### src/rtl/ex_mc_pkg.sv
// Shared definitions for the execute stage: ALU opcodes, the branch opcode,
// the control FSM state type and bit positions inside the {N,Z,V} flag vector.
package ex_mc_pkg;

  localparam logic [3:0] ALU_ADD  = 4'd0;
  localparam logic [3:0] ALU_SUB  = 4'd1;
  localparam logic [3:0] ALU_AND  = 4'd2;
  localparam logic [3:0] ALU_OR   = 4'd3;
  localparam logic [3:0] ALU_XOR  = 4'd4;
  localparam logic [3:0] ALU_SLL  = 4'd5;
  localparam logic [3:0] ALU_SRL  = 4'd6;
  localparam logic [3:0] ALU_SRA  = 4'd7;
  localparam logic [3:0] ALU_PASS = 4'd8;
  localparam logic [3:0] ALU_MUL  = 4'd9;

  localparam logic [3:0] OPC_B = 4'hC;

  localparam int FLAG_N = 2;
  localparam int FLAG_Z = 1;
  localparam int FLAG_V = 0;

  typedef enum logic {
    ST_IDLE = 1'b0,
    ST_MUL  = 1'b1
  } ex_state_e;

endpackage

### src/rtl/ex_mul_iter.sv
// Iterative shift-add multiplier: one partial product per clock, DATA_W
// iterations, low DATA_W bits of the product. Present only when EX_MUL_EN is
// defined; without it this file contributes no module.
`ifdef EX_MUL_EN
module ex_mul_iter #(
  parameter int DATA_W = 16
) (
  input  logic              clk,
  input  logic              rst,
  input  logic              start,
  input  logic              abort,
  input  logic [DATA_W-1:0] op_a,
  input  logic [DATA_W-1:0] op_b,
  output logic              done,
  output logic [DATA_W-1:0] product
);

  localparam int CNT_W = $clog2(DATA_W + 1);

  logic [DATA_W-1:0] acc_q, acc_d;
  logic [DATA_W-1:0] mcand_q, mcand_d;
  logic [DATA_W-1:0] mplier_q, mplier_d;
  logic [CNT_W-1:0]  cnt_q, cnt_d;
  logic [DATA_W-1:0] partial;

  // One shift-add step per cycle; the down-counter marks remaining iterations.
  always_comb begin
    partial  = mplier_q[0] ? mcand_q : '0;
    acc_d    = acc_q;
    mcand_d  = mcand_q;
    mplier_d = mplier_q;
    cnt_d    = cnt_q;
    if (abort) begin
      cnt_d = '0;
    end else if (start) begin
      acc_d    = '0;
      mcand_d  = op_a;
      mplier_d = op_b;
      cnt_d    = CNT_W'(DATA_W);
    end else if (cnt_q != '0) begin
      acc_d    = acc_q + partial;
      mcand_d  = mcand_q << 1;
      mplier_d = mplier_q >> 1;
      cnt_d    = cnt_q - CNT_W'(1);
    end
  end

  // Terminal count: the last iteration is in flight, so the final sum is
  // offered combinationally and the caller captures it on this edge.
  always_comb begin
    done    = (cnt_q == CNT_W'(1));
    product = acc_q + partial;
  end

  // Multiplier registers, cleared by reset.
  always_ff @(posedge clk) begin
    if (rst) begin
      acc_q    <= '0;
      mcand_q  <= '0;
      mplier_q <= '0;
      cnt_q    <= '0;
    end else begin
      acc_q    <= acc_d;
      mcand_q  <= mcand_d;
      mplier_q <= mplier_d;
      cnt_q    <= cnt_d;
    end
  end

endmodule
`endif

### src/rtl/ex_mc.sv
// Execute stage: single-cycle ALU with a one-entry registered output and
// valid/ready handshakes on both sides. With EX_MUL_EN defined, MUL runs on
// the iterative multiplier ex_mul_iter under a two-state FSM.
//
//   state   | meaning
//   --------+-------------------------------------------------------
//   ST_IDLE | can accept work (when output slot free or draining)
//   ST_MUL  | multiplier iterating; no issue accepted, busy high
module ex_mc
  import ex_mc_pkg::*;
#(
  parameter int DATA_W = 16,
  parameter int SH_W   = 4
) (
  input  logic              clk,
  input  logic              rst,
  input  logic              in_valid,
  output logic              in_ready,
  input  logic [DATA_W-1:0] pc,
  input  logic [DATA_W-1:0] reg1,
  input  logic [DATA_W-1:0] reg2,
  input  logic [DATA_W-1:0] sext_in,
  input  logic [15:0]       instr,
  input  logic              alu_src,
  input  logic [3:0]        alu_op,
  input  logic [SH_W-1:0]   sh_amt,
  input  logic [2:0]        flags_in,
  output logic              out_valid,
  input  logic              out_ready,
  output logic [DATA_W-1:0] alu_result,
  output logic [DATA_W-1:0] target_addr,
  output logic [2:0]        flags,
  input  logic              flush,
  output logic              busy
);

  logic              out_valid_q, out_valid_d;
  logic [DATA_W-1:0] result_q, result_d;
  logic [2:0]        flags_q, flags_d;

  logic [DATA_W-1:0] op0, op1;
  logic [DATA_W-1:0] alu_res;
  logic [2:0]        alu_flags;
  logic              alu_upd, alu_v;
  logic              accept;
  logic              instr_unused;

  assign instr_unused = ^instr[11:9];

  // Branches compute pc+1 plus the 9-bit offset; everything else uses registers.
  always_comb begin
    if (instr[15:12] == OPC_B) begin
      op0 = pc + DATA_W'(1);
      op1 = {{(DATA_W-9){instr[8]}}, instr[8:0]};
    end else begin
      op0 = reg1;
      op1 = alu_src ? reg2 : sext_in;
    end
  end

  // Single-cycle ALU; only arithmetic/logic ops replace the incoming flags.
  always_comb begin
    alu_res   = '0;
    alu_upd   = 1'b0;
    alu_v     = 1'b0;
    alu_flags = flags_in;
    case (alu_op)
      ALU_ADD: begin
        alu_res = op0 + op1;
        alu_upd = 1'b1;
        alu_v   = (op0[DATA_W-1] == op1[DATA_W-1]) && (alu_res[DATA_W-1] != op0[DATA_W-1]);
      end
      ALU_SUB: begin
        alu_res = op0 - op1;
        alu_upd = 1'b1;
        alu_v   = (op0[DATA_W-1] != op1[DATA_W-1]) && (alu_res[DATA_W-1] != op0[DATA_W-1]);
      end
      ALU_AND: begin alu_res = op0 & op1; alu_upd = 1'b1; end
      ALU_OR:  begin alu_res = op0 | op1; alu_upd = 1'b1; end
      ALU_XOR: begin alu_res = op0 ^ op1; alu_upd = 1'b1; end
      ALU_SLL:  alu_res = op0 << sh_amt;
      ALU_SRL:  alu_res = op0 >> sh_amt;
      ALU_SRA:  alu_res = $signed(op0) >>> sh_amt;
      ALU_PASS: alu_res = op0;
      default:  alu_res = '0;
    endcase
    if (alu_upd) begin
      alu_flags[FLAG_N] = alu_res[DATA_W-1];
      alu_flags[FLAG_Z] = (alu_res == '0);
      alu_flags[FLAG_V] = alu_v;
    end
  end

`ifdef EX_MUL_EN
  ex_state_e         state_q, state_d;
  logic [2:0]        mul_flags_q, mul_flags_d;
  logic              mul_start, mul_done;
  logic [DATA_W-1:0] mul_product;

  ex_mul_iter #(.DATA_W(DATA_W)) u_mul (
    .clk     (clk),
    .rst     (rst),
    .start   (mul_start),
    .abort   (flush),
    .op_a    (op0),
    .op_b    (op1),
    .done    (mul_done),
    .product (mul_product)
  );

  assign in_ready = (state_q == ST_IDLE) && (!out_valid_q || out_ready);
  assign busy     = (state_q == ST_MUL);
`else
  assign in_ready = !out_valid_q || out_ready;
  assign busy     = 1'b0;
`endif

  assign accept = in_valid && in_ready;

  // Output slot / FSM next state: flush wins over accept, drain and reload share a cycle.
  always_comb begin
    out_valid_d = out_valid_q;
    result_d    = result_q;
    flags_d     = flags_q;
`ifdef EX_MUL_EN
    state_d     = state_q;
    mul_flags_d = mul_flags_q;
    mul_start   = 1'b0;
`endif
    if (out_valid_q && out_ready) begin
      out_valid_d = 1'b0;
    end
    if (flush) begin
      out_valid_d = 1'b0;
`ifdef EX_MUL_EN
      state_d     = ST_IDLE;
`endif
    end
`ifdef EX_MUL_EN
    else if (accept && (alu_op == ALU_MUL)) begin
      state_d     = ST_MUL;
      mul_start   = 1'b1;
      mul_flags_d = flags_in;
    end else if ((state_q == ST_MUL) && mul_done) begin
      state_d     = ST_IDLE;
      result_d    = mul_product;
      flags_d     = mul_flags_q;
      out_valid_d = 1'b1;
    end
`endif
    else if (accept) begin
      result_d    = alu_res;
      flags_d     = alu_flags;
      out_valid_d = 1'b1;
    end
  end

  // Output register.
  always_ff @(posedge clk) begin
    if (rst) begin
      out_valid_q <= 1'b0;
      result_q    <= '0;
      flags_q     <= '0;
    end else begin
      out_valid_q <= out_valid_d;
      result_q    <= result_d;
      flags_q     <= flags_d;
    end
  end

`ifdef EX_MUL_EN
  // FSM state and the flags captured when a MUL is issued.
  always_ff @(posedge clk) begin
    if (rst) begin
      state_q     <= ST_IDLE;
      mul_flags_q <= '0;
    end else begin
      state_q     <= state_d;
      mul_flags_q <= mul_flags_d;
    end
  end
`endif

  assign out_valid   = out_valid_q;
  assign alu_result  = result_q;
  assign target_addr = result_q;
  assign flags       = flags_q;

endmodule

### config.mk
export PLATFORM = asap7
export DESIGN_NAME = ex_mc
export DESIGN_NICKNAME = d
export VERILOG_FILES = /design/src/rtl/ex_mc_pkg.sv /design/src/rtl/ex_mul_iter.sv /design/src/rtl/ex_mc.sv
export SDC_FILE = /design/constraint.sdc
export NUM_CORES = 1
export LEC_CHECK = 0
export BUFFER_PORTS_ARGS = -buffer_cell BUFx2_ASAP7_75t_R
export CAP_MARGIN = 20
export CELL_PAD_IN_SITES_DETAIL_PLACEMENT = 0
export CELL_PAD_IN_SITES_GLOBAL_PLACEMENT = 2
export CORE_MARGIN = 1
export CORE_UTILIZATION = 38
export CORNER = WC
export DETAILED_ROUTE_END_ITERATION = 12
export HOLD_SLACK_MARGIN = 2.0
export PLACE_DENSITY_LB_ADDON = 0.05
export REMOVE_ABC_BUFFERS = 1
export SLEW_MARGIN = 5
export SYNTH_ARGS = -nofsm -noshare
export SYNTH_HDL_FRONTEND = slang
export SYNTH_SLANG_ARGS = --single-unit
### constraint.sdc
# times in ps, capacitances in fF
create_clock -name clk -period 2410 [get_ports clk]
set_input_delay 241 -clock clk [delete_from_list [all_inputs] [get_ports clk]]
set_output_delay 241 -clock clk [all_outputs]
set_load 3 [all_outputs]
==> flow_metrics.tcl, run 1 <==
set metrics [dict create \
    status "finished, final reports clean" \
    r2r_cells 7 \
    crit_path_end_kind "flip-flop" \
    power_frac_seq_pct 14.4 \
    ys_top_cells_by_count "AO21x1 (91), AND2x2 (78), BUFx2 (73)" \
    hold_end "alu_result[11]" \
    dieArea_um2 326 \
    worstMarginPinSlew_ps 253 \
    final_util_pct 41.0 \
    synthArstFlopShare_pct 0 \
    pwr-share-comb_pct 78.3 \
    grt_overflow_total 0 \
    timing.hold.ws_ps 90.9 \
    drive_gt1_share_pct 45.1 \
    total_power_uw 60.0 \
    die_w_um 18.1 \
    antenna_left 0 \
    dp_hpwl_mm 2.56 \
    nNetsFinal 1066 \
    io_buffers 130 \
    min_path_cells 1 \
    worstPathRequired_ps 2468 \
    diodes 0 \
    cts_resized 0 \
    tns_ps 0 \
    fin_cells 1082 \
    powerDensity_nw_per_um2 572 \
    h-tree-depth 1 \
    vias 9112 \
    cts_setup_buffers 0 \
    rsz0062_at_grt "no" \
    switchingPower_uw 26.9 \
    dp_slack_ps 1042 \
    design_area_um2 105 \
    cts-root-buf "BUFx4" \
    synthDistinctLibCells 48 \
    seq_area_um2 5.83 \
    slew_viol_final 0 \
    synth_seq_area_share_pct 5.95 \
    holdCritPathClass "flip-flop to flip-flop" \
    fin_crit_ps 1281 \
    cts_buffers 3 \
    period_share_pct 53.1 \
    viasPerCell 8.42 \
    p_int_uw 32.0 \
    post_drt_wl_per_cell_um 2.87 \
    synthCells 911 \
    grt_max_degree 38 \
    cts_max_path_buffers 2 \
    first_iter_violations 182 \
    gp_congestion 0.628 \
    clock_latency_ps 75 \
    core_um2 255 \
    yosysMostFrequentCell "AO21x1" \
    grt_util_all_layers_pct 11.0 \
    cts_tree "done" \
    fmax_mhz 781 \
    dr.pass1.iters 4 \
    drc 0 \
    cp_max_fo 27 \
    clk_pin_slew_ps 37 \
    wl_mm 3.11 \
    hold_viol 0 \
    arrival_ps 1338 \
    clkSinkCount 20 \
    yosysTopAreaCell "AO21x1" \
    start_util_pct 38.4 \
    start_kind "input port" \
    ys_seq_elements 20 \
    fillers 1429 \
    setup_ws_ps 1129 \
    multiInputGateArea_um2 82.1 \
    area_growth_pct 6.84 \
    crit_type "input port to flip-flop" \
    grt_pass1_wl_mm 4.58 \
    cts_hold_repair.buffers 0 \
    grt_pass1_vias 7990 \
    fin_skew_ps 5.52 \
    netlist_area_um2 98.1 \
    io_pins 135 \
    r2r_setup_slack_ps 1992 \
    timing.rr.start "out_valid" \
    yosysWarnings 1 \
    final-setup-viol-count 0 \
    die_y_um 18.1 \
    p_leak_nw 1140 \
    placed_cell_area_um2 104 \
    synthTopCellsByArea "AO21x1 (8.1%), AND2x2 (7.0%), XNOR2x2 (6.2%), DFFHQNx1 (5.9%), OA211x2 (5.9%)" \
    clkPwrFrac_pct 7.3 \
    relSlewSlack_pct 21.0 \
    hold_start "alu_result[11]" \
    rows 59 \
    reg2reg_to "flags[2]" \
    ir_worst_vdd_v 0.000401 \
    netSwitchingFraction_pct 44.8 \
    drv_cap 0 \
    syn_area_per_cell_um2 0.108 \
    synth_top_area_share_pct 8.12 \
    dp_cells 1078 \
    synth_flop_cell "DFFHQNx1" \
]
[per-layer routing]
metal / track usage, % / routed length, um / vias up / part of all wire [%]
M7: 0 / 0 / - / 0
M6: 0 / 0 / 0 / 0
M5: 1.51 / 66 / 0 / 2.1
M4: 2.04 / 278 / 74 / 8.9
M3: 22.0 / 1480 / 558 / 48
M2: 27.7 / 1280 / 5062 / 41
M1: - / - / 3418 / -
[power groups by stage]
stage / clock [mW] / combinational, mW / sequential [mW]
after floorplan: 0 / 0.0365 / 0.00893
after CTS: 0.00442 / 0.0468 / 0.00866
after global placement: 0 / 0.0466 / 0.00895
final: 0.00435 / 0.0470 / 0.00865
after detailed placement: 0 / 0.0467 / 0.00895
after global routing: 0.00461 / 0.0489 / 0.00867
[worst max-delay path, cell delays in order]
cell and delay (ps):
BUFx2 26, NOR2x1 116, NAND2x2 130, OA21x2 91, OA221x2 65, OR2x2 40, FAx1 51, INVx1 38
OA211x2 67, AO211x2 40, MAJx2 50, OA22x2 47, XNOR2x2 45, AOI211x1 21, OA211x2 48, AND5x1 55
AND5x1 62, AND5x1 63, OA21x2 33
[cells by family after synthesis]
logic type,after synthesis,synth area share (%)
other,1,0.0446
DFF,20,5.95
xor gates and xnor gates,43,7.05
buffers and inverters,155,10.3
and+or+nand+nor,321,30.4
AOI/OAI and AO/OA,346,42.6
adders and majority gates,25,3.64
[cell type report]
type | count | share of cell area, %
Clock buffer | 3 | 0.292
Clock inverter | 1 | 0.0696
Inverter | 67 | 2.88
Multi-Input combinational cell | 735 | 78.3
Sequential cell | 20 | 5.57
Tap cell | 118 | 3.28
Tie cell | 1 | 0.0417
Timing Repair Buffer | 137 | 9.53
[flip-flops by register name, indices dropped and copies added, names as in the netlist]
signal and cells:
out_valid 1, flags 3, alu_result 16
[layout by cell type (no fill, tap or decap), types with 17 or more instances in the layout]
cell	netlist	final
OR3x1	39	39
OA21x2	51	51
MAJx2	21	21
OAI21x1	31	31
XNOR2x2	38	38
BUFx2	73	137
OR2x2	22	22
NOR2x1	33	33
AO21x1	91	91
DFFHQNx1	20	20
AOI21x1	27	27
AND3x1	47	47
AND2x2	78	78
AND4x1	19	19
OA211x2	50	50
INVx1	63	63
NAND2x1	54	54
AO221x1	22	22
AOI211x1	17	17
[worst max-delay path by stage]
stage                   start       end  slack (ps)
CTS                 instr[12]  flags[1]        1124
global placement    instr[12]  flags[1]        1050
global route        instr[12]  flags[1]        1093
floorplan           instr[12]  flags[1]        1124
detailed placement  instr[12]  flags[1]        1042
finish              instr[12]  flags[1]        1129
(Power assumes the default switching activity.)
==> run 2, diff against run 1 <==
--- a/config.mk
+++ b/config.mk
@@ -10,7 +10,7 @@
 export CELL_PAD_IN_SITES_DETAIL_PLACEMENT = 0
 export CELL_PAD_IN_SITES_GLOBAL_PLACEMENT = 2
 export CORE_MARGIN = 1
-export CORE_UTILIZATION = 38
+export CORE_UTILIZATION = 36
 export CORNER = WC
 export DETAILED_ROUTE_END_ITERATION = 12
 export HOLD_SLACK_MARGIN = 2.0
==> constraint.sdc (replaced) <==
# times in ps, capacitances in fF
create_clock -name clk -period 1220 [get_ports clk]
set_input_delay 122 -clock clk [delete_from_list [all_inputs] [get_ports clk]]
set_output_delay 122 -clock clk [all_outputs]
set_load 3 [all_outputs]
==> flow_metrics.tcl, run 2 (synthesis results as in run 1) <==
set metrics [dict create \
    post_drt_wl_per_cell_um 2.93 \
    dieArea_um2 342 \
    worstMarginPinSlew_ps 229 \
    core_um2 267 \
    nNetsFinal 1071 \
    cts_buffers 3 \
    fin_skew_ps 3.77 \
    timing.rr.start "out_valid" \
    period_share_pct 83.8 \
    total_power_uw 117 \
    crit_start "instr[12]" \
    drv_cap 0 \
    worstPathRequired_ps 1276 \
    reg2reg_to "flags[2]" \
    cp_max_fo 10 \
    crit_type "input port to flip-flop" \
    relSlewSlack_pct 28.4 \
    vias 9161 \
    viasPerCell 8.42 \
    gp_congestion 0.619 \
    power_frac_seq_pct 14.6 \
    grt_max_degree 38 \
    p_leak_nw 1140 \
    cts_hold_repair.buffers 0 \
    clk_pin_slew_ps 32 \
    clock_latency_ps 74 \
    status "finished, final reports clean" \
    slew_viol_final 0 \
    start_kind "input port" \
    r2r_cells 7 \
    r2r_setup_slack_ps 803 \
    powerDensity_nw_per_um2 1110 \
    most-common-layout-cells "BUFx2 (141), AO21x1 (91), AND2x2 (78)" \
    crit_top_cell "AND5x1" \
    die_w_um 18.5 \
    dp_hpwl_mm 2.64 \
    multiInputGateArea_um2 82.1 \
    pwr-share-comb_pct 78.8 \
    diodes 0 \
    die_y_um 18.5 \
    cts_tree "done" \
    dp_cells 1085 \
    cts-root-buf "BUFx4" \
    cts_resized 0 \
    rows 60 \
    cp-endpoint "flags[1]" \
    clkSinkCount 20 \
    arrival_ps 1078 \
    final-setup-viol-count 0 \
    holdCritPathClass "input port to flip-flop" \
    wl_mm 3.18 \
    grt_pass1_vias 8023 \
    placed_cell_area_um2 105 \
    largest_reg_flops 16 \
    drive_gt1_share_pct 45.4 \
    fin_cells 1088 \
    h-tree-depth 1 \
    grt_overflow_total 0 \
    crit_path_end_kind "flip-flop" \
    dr.pass1.iters 4 \
    io_buffers 130 \
    slowest_delay_ps 66 \
    timing.hold.ws_ps 69.5 \
    layout_commonest_cell "BUFx2" \
    tns_ps 0 \
    first_iter_violations 231 \
    cts_max_path_buffers 2 \
    p_int_uw 63.0 \
    io_pins 135 \
    start_util_pct 36.8 \
    cts_setup_buffers 0 \
    rsz0062_at_grt "no" \
    grt_pass1_wl_mm 4.63 \
    drc 0 \
    area_growth_pct 7.21 \
    fillers 1472 \
    clkPwrFrac_pct 6.6 \
    fmax_mhz 979 \
    seq_area_um2 5.83 \
    cp_slowest_cell "OA211x2" \
    hold_viol 0 \
    netSwitchingFraction_pct 45.2 \
    switchingPower_uw 52.9 \
    ir_worst_vdd_v 0.000762 \
    design_area_um2 105 \
    fin_crit_ps 1022 \
    crit_chain "BUFx2, NOR2x1, AND3x1, NOR2x1, NAND2x1, INVx2, OA221x2, OR2x2, FAx1, INVx1, OA211x2, AO211x2, MAJx2, OA22x2, XNOR2x2, AOI211x1, OA211x2, AND5x1, AND5x1, AND5x1, OA21x2" \
    grt_util_all_layers_pct 10.7 \
    antenna_left 0 \
]
==> run 2: changes by cell type in the layout (fill, tap and decap cells not counted), sizes merged <==
cell,delta
BUF,+5
INV,-1
==> run 2: final cells by class <==
type,count,area share (%)
Multi-Input combinational cell,735,78.1
Timing Repair Buffer,142,9.86
Sequential cell,20,5.55
Tap cell,120,3.33
Inverter,67,2.87
Clock buffer,3,0.291
Tie cell,1,0.0416
==> run 2: metal layers <==
metal | up-vias | wire, um | global-route usage (%)
M7 | - | 0 | 0
M6 | 0 | 0 | 0
M5 | 0 | 95 | 2.12
M4 | 72 | 262 | 1.77
M3 | 578 | 1510 | 21.3
M2 | 5083 | 1320 | 26.6
M1 | 3428 | - | -
==> run 2: metrics by stage <==
step	setup slack (ps)	utilization (%)
6_report	198	39.4
5_1_grt	168	39.4
4_1_cts	196	39.4
3_5_place_dp	112	39.3
3_3_place_gp	119	39.3
2_1_floorplan	52.9	-
==> run 2: worst min path at each step <==
stage / startpoint / end / slack (ps) / cells after the start
floorplan: alu_result[11] / alu_result[11] / 82 / 1
global placement: alu_result[11] / alu_result[11] / 89 / 1
detailed placement: alu_result[11] / alu_result[11] / 91 / 1
CTS: rst / alu_result[1] / 68 / 2
global route: rst / alu_result[1] / 67 / 2
finish: rst / alu_result[1] / 70 / 2
==> run 2: power by group through the flow <==
stage | registers, mW | clock network [mW] | logic (mW)
after floorplan | 0.0176 | 0 | 0.0712
after global placement | 0.0176 | 0 | 0.0913
after detailed placement | 0.0176 | 0 | 0.0918
after CTS | 0.0171 | 0.00796 | 0.0918
after global routing | 0.0171 | 0.00842 | 0.0960
final | 0.0171 | 0.00776 | 0.0923
==> run 2: critical path: cells and delay by family <==
kind	cells	cell delay [ps]
compound gates	7	308
xor+xnor	1	45
fa+ha+maj	2	100
buf+inv	3	90
simple gates	8	410
==> run 3, diff against run 2 <==
==> constraint.sdc (replaced) <==
# times in ps, capacitances in fF
create_clock -name clk -period 1010 [get_ports clk]
set_input_delay 101 -clock clk [delete_from_list [all_inputs] [get_ports clk]]
set_output_delay 101 -clock clk [all_outputs]
set_load 3 [all_outputs]
==> flow_metrics.tcl, run 3 (synthesis results as in run 1) <==
set metrics [dict create \
    fillers 1471 \
    grt_pass1_vias 8285 \
    area_growth_pct 10.6 \
    cts_resized 0 \
    clkSinkCount 20 \
    p_int_uw 80.6 \
    rsz0062_at_grt "no" \
    io_pins 135 \
    post_drt_wl_per_cell_um 2.83 \
    period_share_pct 91.5 \
    reg2reg_to "flags[2]" \
    die_w_um 18.5 \
    final_util_pct 40.7 \
    viasPerCell 8.13 \
    r2r_cells 7 \
    layout_commonest_cell "BUFx2" \
    largest_reg_flops 16 \
    clkPwrFrac_pct 7.8 \
    nNetsFinal 1113 \
    seq_area_um2 5.83 \
    powerDensity_nw_per_um2 1360 \
    vias 9194 \
    dp_hpwl_mm 2.69 \
    slew_viol_final 0 \
    crit_path_end_kind "flip-flop" \
    fin_crit_ps 924 \
    crit_chain "BUFx2, NOR2x1, BUFx6f, AOI221x1, NOR2x1, NAND2x1, INVx2, OA221x2, OR2x2, FAx1, INVx1, OA211x2, AO211x2, MAJx2, OA22x2, XNOR2x2, AOI211x1, OA211x2, AND5x1, AND5x1, AND5x1, OA21x2" \
    gp_congestion 0.624 \
    cp_max_fo 8 \
    clk_pin_slew_ps 36 \
    start_kind "input port" \
    crit_type "input port to flip-flop" \
    core_um2 267 \
    grt_pass1_wl_mm 4.69 \
    design_area_um2 108 \
    io_buffers 130 \
    cts_tree "done" \
    power_frac_seq_pct 14.0 \
    die_y_um 18.5 \
    tns_ps 0 \
    pwr-share-comb_pct 78.3 \
    cp_slowest_cell "OA211x2" \
    status "finished, final reports clean" \
    slowest_delay_ps 64 \
    placed_cell_area_um2 108 \
    crit_start "instr[12]" \
    arrival_ps 982 \
    fin_skew_ps 4.30 \
    dr.pass1.iters 4 \
    cts_max_path_buffers 2 \
    crit_top_cell "AND5x1" \
    start_util_pct 36.8 \
    worstMarginPinSlew_ps 262 \
    grt_util_all_layers_pct 10.8 \
    multiInputGateArea_um2 82.1 \
    grt_overflow_total 0 \
    dieArea_um2 342 \
    drv_cap 0 \
    cts_hold_repair.buffers 0 \
    cp-endpoint "flags[1]" \
    final-setup-viol-count 0 \
    relSlewSlack_pct 18.2 \
    h-tree-depth 1 \
    p_leak_nw 1200 \
    first_iter_violations 225 \
    rows 60 \
    fmax_mhz 1080 \
    hold_viol 0 \
    holdCritPathClass "input port to flip-flop" \
    antenna_left 0 \
    cts-root-buf "BUFx4" \
    wl_mm 3.20 \
    drc 0 \
    cts_buffers 3 \
    most-common-layout-cells "BUFx2 (178), AO21x1 (91), AND2x2 (78)" \
    cts_setup_buffers 0 \
    switchingPower_uw 65.5 \
    netSwitchingFraction_pct 44.4 \
    grt_max_degree 37 \
    r2r_setup_slack_ps 592 \
    ir_worst_vdd_v 0.000812 \
    clock_latency_ps 75 \
    timing.rr.start "out_valid" \
    worstPathRequired_ps 1068 \
    diodes 0 \
    drive_gt1_share_pct 47.7 \
]
[run 3: changes by cell type in the layout (fill, tap and decap cells not counted), sizes merged]
cell,change
BUF,+43
[run 3: stage by stage]
step           power (mW)  cells  hold WS (ps)  worst slack (ps)
3_5_place_dp        0.136   1127          86.8              5.09
2_1_floorplan       0.107    823          81.8              -136
5_1_grt             0.153   1131          45.6              72.2
3_3_place_gp        0.135   1127          88.9              10.2
4_1_cts             0.147   1131          45.4              90.7
6_report            0.147   1131          46.7              85.8
[run 3: worst min path at each step]
stage / start / end / slack, ps / cells past startpoint
2_1_floorplan: alu_result[11] / alu_result[11] / 82 / 1
3_3_place_gp: alu_result[11] / alu_result[11] / 89 / 1
3_5_place_dp: alu_result[11] / alu_result[11] / 87 / 1
4_1_cts: rst / alu_result[1] / 45 / 2
5_1_grt: rst / alu_result[1] / 46 / 2
6_report: rst / alu_result[1] / 47 / 2
[run 3: final cells by class]
class | count | share of cell area [%]
multi-input combinational | 735 | 75.7
clock buffer | 4 | 0.390
timing repair buffer | 184 | 12.5
inverter | 67 | 2.78
tap | 120 | 3.23
tie | 1 | 0.0403
sequential | 20 | 5.38
[run 3: per-layer routing]
| metal | wire, um | part of all wire, % | GRT usage, % |
|---|---|---|---|
| M5 | 67 | 2.1 | 1.46 |
| M7 | 0 | 0 | 0 |
| M4 | 242 | 7.6 | 1.65 |
| M3 | 1540 | 48 | 22.0 |
| M6 | 0 | 0 | 0 |
| M2 | 1350 | 42 | 26.9 |
[run 3: power groups by stage]
stage	clock network (mW)	registers [mW]	logic [mW]
floorplan	0	0.0212	0.0858
global placement	0	0.0213	0.114
detailed placement	0	0.0213	0.115
CTS	0.0115	0.0206	0.115
global route	0.0120	0.0206	0.120
finish	0.0115	0.0206	0.115
[run 3: worst max-delay path, delay by kind of cell]
family	cells	cell delay, ps
compound gates	8	326
simple gates	7	305
buf+inv	4	110
fa+ha+maj	2	93
xor+xnor	1	43
